===== config.mk =====
export PLATFORM = ihp-sg13g2
export DESIGN_NAME = riscv_control_unit
export DESIGN_NICKNAME = d
export VERILOG_FILES = /design/src/rtl/riscv_control_unit.sv
export SDC_FILE = /design/constraint.sdc
export NUM_CORES = 1
export LEC_CHECK = 0
export BUFFER_PORTS_ARGS = -buffer_cell sg13g2_buf_4
export CAP_MARGIN = 20
export CORE_AREA = 35 35 98 101
export CTS_CLUSTER_SIZE = 7
export DETAILED_ROUTE_END_ITERATION = 8
export DIE_AREA = 0 0 133 136
export PLACE_DENSITY_LB_ADDON = 0.25
export SYNTH_ARGS = -nofsm -noshare
export SYNTH_HDL_FRONTEND = slang
export SYNTH_SLANG_ARGS = --single-unit

===== constraint.sdc =====
create_clock -name clk -period 2.6 [get_ports clk]
set_clock_uncertainty 0.15 [all_clocks]
set_input_delay 0.39 -clock clk [delete_from_list [all_inputs] [get_ports clk]]
set_output_delay 0.39 -clock clk [all_outputs]
set_load 0.02 [all_outputs]

===== src/rtl/riscv_control_unit.sv =====
`default_nettype none
// ============================================================================
// Module   : riscv_control_unit
// Purpose  : RV32I-subset main/ALU decoder with registered control outputs.
//            Optional abs instruction (custom-0) enabled by CONTROLLER_ABS_EN.
// Revision : 1.0 - initial release
// ============================================================================
module riscv_control_unit (
  input  logic       clk,
  input  logic       rst,
  input  logic [6:0] opcode,
  input  logic [2:0] func3,
  input  logic [6:0] func7,
  input  logic       zero,
  input  logic       bge,
  input  logic       lt,
  output logic [1:0] PCSrc,
  output logic [1:0] ResultSrc,
  output logic       MemWrite,
  output logic [2:0] ALUControl,
  output logic       ALUSrc1,
  output logic [1:0] ALUSrc2,
  output logic [2:0] ImmSrc,
  output logic       RegWrite,
  output logic       Abs_src
);

  localparam logic [6:0] OP_R    = 7'd51;
  localparam logic [6:0] OP_I    = 7'd19;
  localparam logic [6:0] OP_LW   = 7'd3;
  localparam logic [6:0] OP_SW   = 7'd35;
  localparam logic [6:0] OP_BR   = 7'd99;
  localparam logic [6:0] OP_JAL  = 7'd111;
  localparam logic [6:0] OP_JALR = 7'd103;
  localparam logic [6:0] OP_LUI  = 7'd55;
  localparam logic [6:0] OP_ABS  = 7'd11;

  localparam logic [2:0] ALU_ADD  = 3'b000;
  localparam logic [2:0] ALU_SUB  = 3'b001;
  localparam logic [2:0] ALU_AND  = 3'b010;
  localparam logic [2:0] ALU_OR   = 3'b011;
  localparam logic [2:0] ALU_XOR  = 3'b100;
  localparam logic [2:0] ALU_SLT  = 3'b101;
  localparam logic [2:0] ALU_SLTU = 3'b110;

  logic [1:0] pc_src_d;
  logic [1:0] result_src_d;
  logic       mem_write_d;
  logic [2:0] alu_ctrl_d;
  logic       alu_src1_d;
  logic [1:0] alu_src2_d;
  logic [2:0] imm_src_d;
  logic       reg_write_d;
  logic       abs_src_d;
  logic       illegal;
  logic       taken;

  always_comb begin
    pc_src_d     = 2'b00;
    result_src_d = 2'b00;
    mem_write_d  = 1'b0;
    alu_ctrl_d   = ALU_ADD;
    alu_src1_d   = 1'b0;
    alu_src2_d   = 2'b00;
    imm_src_d    = 3'b000;
    reg_write_d  = 1'b0;
    abs_src_d    = 1'b0;
    illegal      = 1'b0;
    taken        = 1'b0;

    unique case (opcode)
      OP_R: begin
        reg_write_d = 1'b1;
        case (func3)
          3'd0: begin
            if (func7 == 7'd0)       alu_ctrl_d = ALU_ADD;
            else if (func7 == 7'd32) alu_ctrl_d = ALU_SUB;
            else                     illegal    = 1'b1;
          end
          3'd7:    alu_ctrl_d = ALU_AND;
          3'd6:    alu_ctrl_d = ALU_OR;
          3'd4:    alu_ctrl_d = ALU_XOR;
          3'd2:    alu_ctrl_d = ALU_SLT;
          3'd3:    alu_ctrl_d = ALU_SLTU;
          default: illegal    = 1'b1;
        endcase
      end
      OP_I: begin
        reg_write_d = 1'b1;
        alu_src2_d  = 2'b01;
        case (func3)
          3'd0:    alu_ctrl_d = ALU_ADD;
          3'd4:    alu_ctrl_d = ALU_XOR;
          3'd6:    alu_ctrl_d = ALU_OR;
          3'd2:    alu_ctrl_d = ALU_SLT;
          3'd3:    alu_ctrl_d = ALU_SLTU;
          default: illegal    = 1'b1;
        endcase
      end
      OP_LW: begin
        reg_write_d  = 1'b1;
        alu_src2_d   = 2'b01;
        result_src_d = 2'b01;
      end
      OP_SW: begin
        mem_write_d = 1'b1;
        alu_src2_d  = 2'b01;
        imm_src_d   = 3'b001;
      end
      OP_BR: begin
        imm_src_d  = 3'b010;
        alu_ctrl_d = ALU_SUB;
        case (func3)
          3'd0:    taken   = zero;
          3'd1:    taken   = ~zero;
          3'd4:    taken   = lt;
          3'd5:    taken   = bge;
          default: illegal = 1'b1;
        endcase
        pc_src_d = taken ? 2'b01 : 2'b00;
      end
      OP_JAL: begin
        pc_src_d     = 2'b01;
        imm_src_d    = 3'b011;
        result_src_d = 2'b10;
        reg_write_d  = 1'b1;
      end
      OP_JALR: begin
        if (func3 == 3'd0) begin
          pc_src_d     = 2'b10;
          alu_src2_d   = 2'b01;
          result_src_d = 2'b10;
          reg_write_d  = 1'b1;
        end else begin
          illegal = 1'b1;
        end
      end
      OP_LUI: begin
        imm_src_d    = 3'b100;
        result_src_d = 2'b11;
        reg_write_d  = 1'b1;
      end
`ifdef CONTROLLER_ABS_EN
      OP_ABS: begin
        if (func3 == 3'd0) begin
          reg_write_d = 1'b1;
          abs_src_d   = 1'b1;
        end else begin
          illegal = 1'b1;
        end
      end
`endif
      default: illegal = 1'b1;
    endcase

    // Any illegal encoding collapses to a full NOP so nothing reaches state.
    if (illegal) begin
      pc_src_d     = 2'b00;
      result_src_d = 2'b00;
      mem_write_d  = 1'b0;
      alu_ctrl_d   = ALU_ADD;
      alu_src1_d   = 1'b0;
      alu_src2_d   = 2'b00;
      imm_src_d    = 3'b000;
      reg_write_d  = 1'b0;
      abs_src_d    = 1'b0;
    end
  end

  always_ff @(posedge clk) begin
    if (rst) begin
      PCSrc      <= 2'b00;
      ResultSrc  <= 2'b00;
      MemWrite   <= 1'b0;
      ALUControl <= 3'b000;
      ALUSrc1    <= 1'b0;
      ALUSrc2    <= 2'b00;
      ImmSrc     <= 3'b000;
      RegWrite   <= 1'b0;
      Abs_src    <= 1'b0;
    end else begin
      PCSrc      <= pc_src_d;
      ResultSrc  <= result_src_d;
      MemWrite   <= mem_write_d;
      ALUControl <= alu_ctrl_d;
      ALUSrc1    <= alu_src1_d;
      ALUSrc2    <= alu_src2_d;
      ImmSrc     <= imm_src_d;
      RegWrite   <= reg_write_d;
      Abs_src    <= abs_src_d;
    end
  end

endmodule
`default_nettype wire


==> results of run 1 <==
-- how the worst max path moves through the flow --
stage / end / slack (ps) / cells past startpoint / from
after floorplan: ALUControl[0] / 1240 / 7 / opcode[3]
after global placement: ALUSrc2[0] / 970 / 7 / opcode[6]
after detailed placement: ALUSrc2[0] / 910 / 7 / opcode[6]
after CTS: ALUSrc2[0] / 1090 / 7 / opcode[6]
after global routing: ALUSrc2[0] / 970 / 7 / opcode[6]
final: ALUSrc2[0] / 1060 / 7 / opcode[6]
-- final cells by class --
type	instances	share of cell area
clock buffer	3	0.01162
clock inverter	1	0.002324
inverter	6	0.01394
multi-input combinational	87	0.4059
sequential	13	0.2719
tie	16	0.04957
timing repair buffer	45	0.2448
-- state kept, by name (all words and copies together) (netlist names) --
register / cells
ResultSrc: 2
ImmSrc: 3
RegWrite: 1
ALUSrc2: 1
MemWrite: 1
ALUControl: 3
PCSrc: 2
-- cells in the final DEF (no fill, tap or decap), drive strengths merged --
cell     n
a21o     2
a21oi    4
a221oi   2
a22oi    2
and2     4
and3     3
and4     6
buf     48
dfrbpq  13
inv      7
mux2     2
nand2    5
nand2b   5
nand3    2
nand3b   3
nand4    5
nor2     8
nor2b    5
nor3     8
nor4     9
o21ai    3
or2      4
or3      2
or4      2
tiehi   13
tielo    3
xor2     1
-- kinds of logic (layout without fill, tap and decap cells) --
kind of cell           after synthesis  in the layout  synth area share
AO/OA/AOI/OAI                       13             13           0.07658
flip-flops                          13             13            0.3493
multiplexers                         2              2           0.01990
other                                2             16          0.007961
XOR/XNOR                             1              1          0.007961
AND/OR/NAND/NOR                     71             71            0.4169
buffers and inverters               18             55            0.1214
-- worst max-delay path: cells and delay by family --
| kind | cells | cell delay [ps] |
|---|---|---|
| AOI/OAI and AO/OA | 1 | 220 |
| and+or+nand+nor | 3 | 420 |
| buffers and inverters | 3 | 410 |
-- layer usage --
metal | GRT usage | vias up
Metal1 | - | 523
Metal2 | 0.08088 | 459
Metal3 | 0.05296 | 35
Metal4 | 0 | 0
Metal5 | 0 | -
-- where the power goes --
part | switching (mW) | internal [mW]
logic | 0.0345 | 0.0314
registers | 0.000176 | 0.269
clock network | 0.0355 | 0.0242
total | 0.0702 | 0.325
-- per-stage QoR --
stage	total power [mW]	worst slack, ps
3_3_place_gp	0.3377	971.3
6_report	0.3952	1057
3_5_place_dp	0.3391	910.2
2_1_floorplan	0.3182	1244
5_1_grt	0.4076	974.7
4_1_cts	0.3961	1087
==> reports/qor.yml, run 1 <==
outcome: "complete, no violations"
grt_pass1_wl_microns: 6523
dpl_cell_area_sq_um: 2310
layout.nets: 194
final_core_util: 0.6159
power.density_nw_per_um2: 168.7
numCtsBuffers: 3
crit_path_max_fanout: 8
cpPeakStageDelay_ps: 220
synth_most_common_cell: "dfrbpq_1"
cts_tree: "built"
htreeDepth: 1
min_path_type: "primary input to flop"
finalMaxSlewViolations: 0
finalCritPeriodShare: 0.5935
clk_pin_slew_worst_paths_ps: 60
max_freq_mhz: 648.0
grt_start_max_net_pins: 9
fp.dieH_microns: 136
grt_pass1_vias: 997
syn_avg_cell_area_sq_um: 15.20
dieArea_sq_um: 18090
syn_area_sq_um: 1823
clock_sinks: 13
dp_cells: 167
crit_top_cell: "buf_1"
drive_above_1_share: 0.2515
grt_use_total: 0.03265
taps: 0
hpwl_microns: 3870
rsz0062_at_grt: "false"
die_x_microns: 133
drc: 0
postCtsHoldBufs: 0
wl_per_cell_microns: 25.65
io_buffers: 34
syn-instance-count: 120
routed.top_layer: "Metal4"
crit_path_top_delay_cell: "a221oi_1"
yosysSeqAreaShare: 0.3493
drtAntennaViolNets: 0
core_area_sq_um: 3803
arrival_ps: 1440
cp-start-kind: "primary input"
synthTopCellsByArea: "dfrbpq_1, buf_8, and4_1"
slew_headroom: 0.8939
syn_to_final_growth_pct: 28.46
critical_path.cell_chain: "buf_4 -> buf_1 -> nand2b_1 -> nor4_2 -> a221oi_1 -> buf_1 -> and4_1"
ir_worst_vdd_v: 0.0006423
synth_ff_type: "dfrbpq_1"
cts_resized: 0
synth.distinct_cells: 33
endpoint_kind: "flop"
period_needed_ps: 1543
gp_congestion: 0.5148
clk_root_buffer_cell: "buf_2"
hold-path-endpoint: "RegWrite"
grt_overflow_total: 0
crit_required_ps: 2500
postCtsSetupBuffers: 0
synth_area_leader_cell: "dfrbpq_1"
maxCapViolCount: 0
clock_path_buffers: 2
synth.top_cells.by_count: "dfrbpq_1, nor3_1, nor2_1"
worst_pin_slew_ps: 266.2
via_count: 1017
std_cell_rows: 16
vias_per_cell: 5.947
register_area_sq_um: 636.9
hold_ws_ps: 219.2
multi_input_area_sq_um: 950.7
setup_tns_ps: 0
leakagePower_nw: 103.7
finalSetupViolations: 0
wl_metal2_microns: 2190
route.metal4.wl_microns: 180
drtPass1Iterations: 4
first_iter_violations: 46
metal3_wirelength_microns: 2016
diodes: 0
hold_viol_final: 0
path_class: "primary input to flop"
synth_warnings: 1
initial_core_util: 0.4795
stdcell_count: 171
min_path_cells: 2
fin_area_sq_um: 2342
wirelength_microns: 4386
ios: 38
fillCellCount: 212
yosys.area.top_type_share: 0.3493
drv_fanout: 0
antenna_found_initial: 0
hp-start: "rst"
synth_seq_cells: 13
No activity file was read; power rests on OpenSTA's default activity.
==> inputs of run 2 (changes only) <==
==> constraint.sdc (replaced) <==
create_clock -name clk -period 1.45 [get_ports clk]
set_clock_uncertainty 0.15 [all_clocks]
set_input_delay 0.2175 -clock clk [delete_from_list [all_inputs] [get_ports clk]]
set_output_delay 0.2175 -clock clk [all_outputs]
set_load 0.02 [all_outputs]
==> run 2 against run 1 <==
Worst setup slack worse by 790 ps. Count of clock-buffer cells in the layout unchanged. Core utilization up 0.57 points. Clock power increased by 82%. Global-route usage increased by 0.061 points. Routed wire length is 1.9% higher. Cell area increased by 0.93%. Die area stayed put.
==> reports/qor.yml, run 2 (synthesized netlist as in run 1, its figures left out) <==
fin_ws_ps: 270.8
vias_per_cell: 5.695
crit_family: "simple AND/OR/NAND/NOR gates"
min_path_type: "primary input to flop"
clock_sinks: 13
ios: 38
endpoint_kind: "flop"
arrival_ps: 1090
wl_per_cell_microns: 25.68
layout_commonest_cell: "buf_4"
final_cell_mix: "buf_4, buf_1, dfrbpq_1, tiehi, nor3_1"
finalCritPeriodShare: 0.8132
finalMaxSlewViolations: 0
std_cell_rows: 16
grt_use_total: 0.03326
fillCellCount: 202
ir_worst_vdd_v: 0.0007486
htreeDepth: 1
layout.nets: 197
fin_area_sq_um: 2364
maxCapViolCount: 0
die_x_microns: 133
critical_path.cell_chain: "buf_4 -> nand3b_1 -> nor4_2 -> a221oi_1 -> buf_1 -> and4_1"
dp_cells: 170
clk_pin_slew_worst_paths_ps: 70
finalSetupViolations: 0
syn_to_final_growth_pct: 29.65
crit_required_ps: 1360
min_path_cells: 2
cp-start-kind: "primary input"
drtAntennaViolNets: 0
crit_path_max_fanout: 6
drc: 0
postCtsSetupBuffers: 0
dieArea_sq_um: 18090
cts_tree: "built"
slew_headroom: 0.8967
power.density_nw_per_um2: 301.0
period_needed_ps: 1179
antenna_found_initial: 0
hold-path-endpoint: "RegWrite"
grt_pass1_wl_microns: 6652
path_class: "primary input to flop"
cpPeakStageDelay_ps: 240
rsz0062_at_grt: "false"
via_count: 991
worst_pin_slew_ps: 258.9
grt_overflow_total: 0
leakagePower_nw: 104.8
top_regs: "ALUControl: 3 flops, ImmSrc: 3 flops"
dpl_cell_area_sq_um: 2332
hold_viol_final: 0
hp-start: "rst"
critPathBufInv: 2
hpwl_microns: 3967
numCtsBuffers: 3
max_freq_mhz: 848.0
setup_tns_ps: 0
drtPass1Iterations: 5
grt_pass1_vias: 1020
register_area_sq_um: 636.9
clk_root_buffer_cell: "buf_2"
dp_slack_ps: 105.3
diodes: 0
hold_ws_ps: 41.53
cts_resized: 0
initial_core_util: 0.4795
grt_start_max_net_pins: 9
crit_path_top_delay_cell: "nand3b_1"
core_area_sq_um: 3803
drv_fanout: 0
stdcell_count: 174
final_core_util: 0.6217
io_buffers: 34
outcome: "complete, no violations"
clock_path_buffers: 2
postCtsHoldBufs: 0
taps: 0
drive_above_1_share: 0.2471
multi_input_area_sq_um: 950.7
fin_total_pwr_mw: 0.7115
gp_congestion: 0.5158
fp.dieH_microns: 136
wirelength_microns: 4469
first_iter_violations: 56
==> run 2: cell count changes in the layout (fill, tap and decap cells not counted) <==
cell   previous run  this run
buf_1            11        14
==> run 2: where the power goes <==
group          switching (mW)  internal [mW]
Combinational          0.0625         0.0575
Sequential           0.000323          0.482
Clock                  0.0652         0.0435
Total                   0.128          0.583
==> run 2: how the worst max path moves through the flow <==
stage	start	endpoint	slack [ps]	cells past startpoint
after floorplan	opcode[3]	ALUControl[0]	270	7
after global placement	opcode[3]	ALUControl[1]	140	5
after detailed placement	opcode[1]	ImmSrc[2]	110	6
after CTS	opcode[1]	ALUSrc2[0]	300	6
after global routing	opcode[1]	ALUSrc2[0]	220	6
final	opcode[1]	ImmSrc[2]	270	6
==> run 2: layer usage <==
metal / track usage / up-vias / routed length, microns
Metal1: - / 529 / -
Metal5: 0 / - / 0
Metal3: 0.05413 / 32 / 1976
Metal4: 0 / 0 / 123
Metal2: 0.08215 / 430 / 2369
==> run 2: cell type report <==
class | instances | share of cell area
multi-input combinational | 87 | 0.4022
sequential | 13 | 0.2694
timing repair buffer | 48 | 0.2517
tie | 16 | 0.04912
inverter | 6 | 0.01381
clock buffer | 3 | 0.01151
clock inverter | 1 | 0.002302
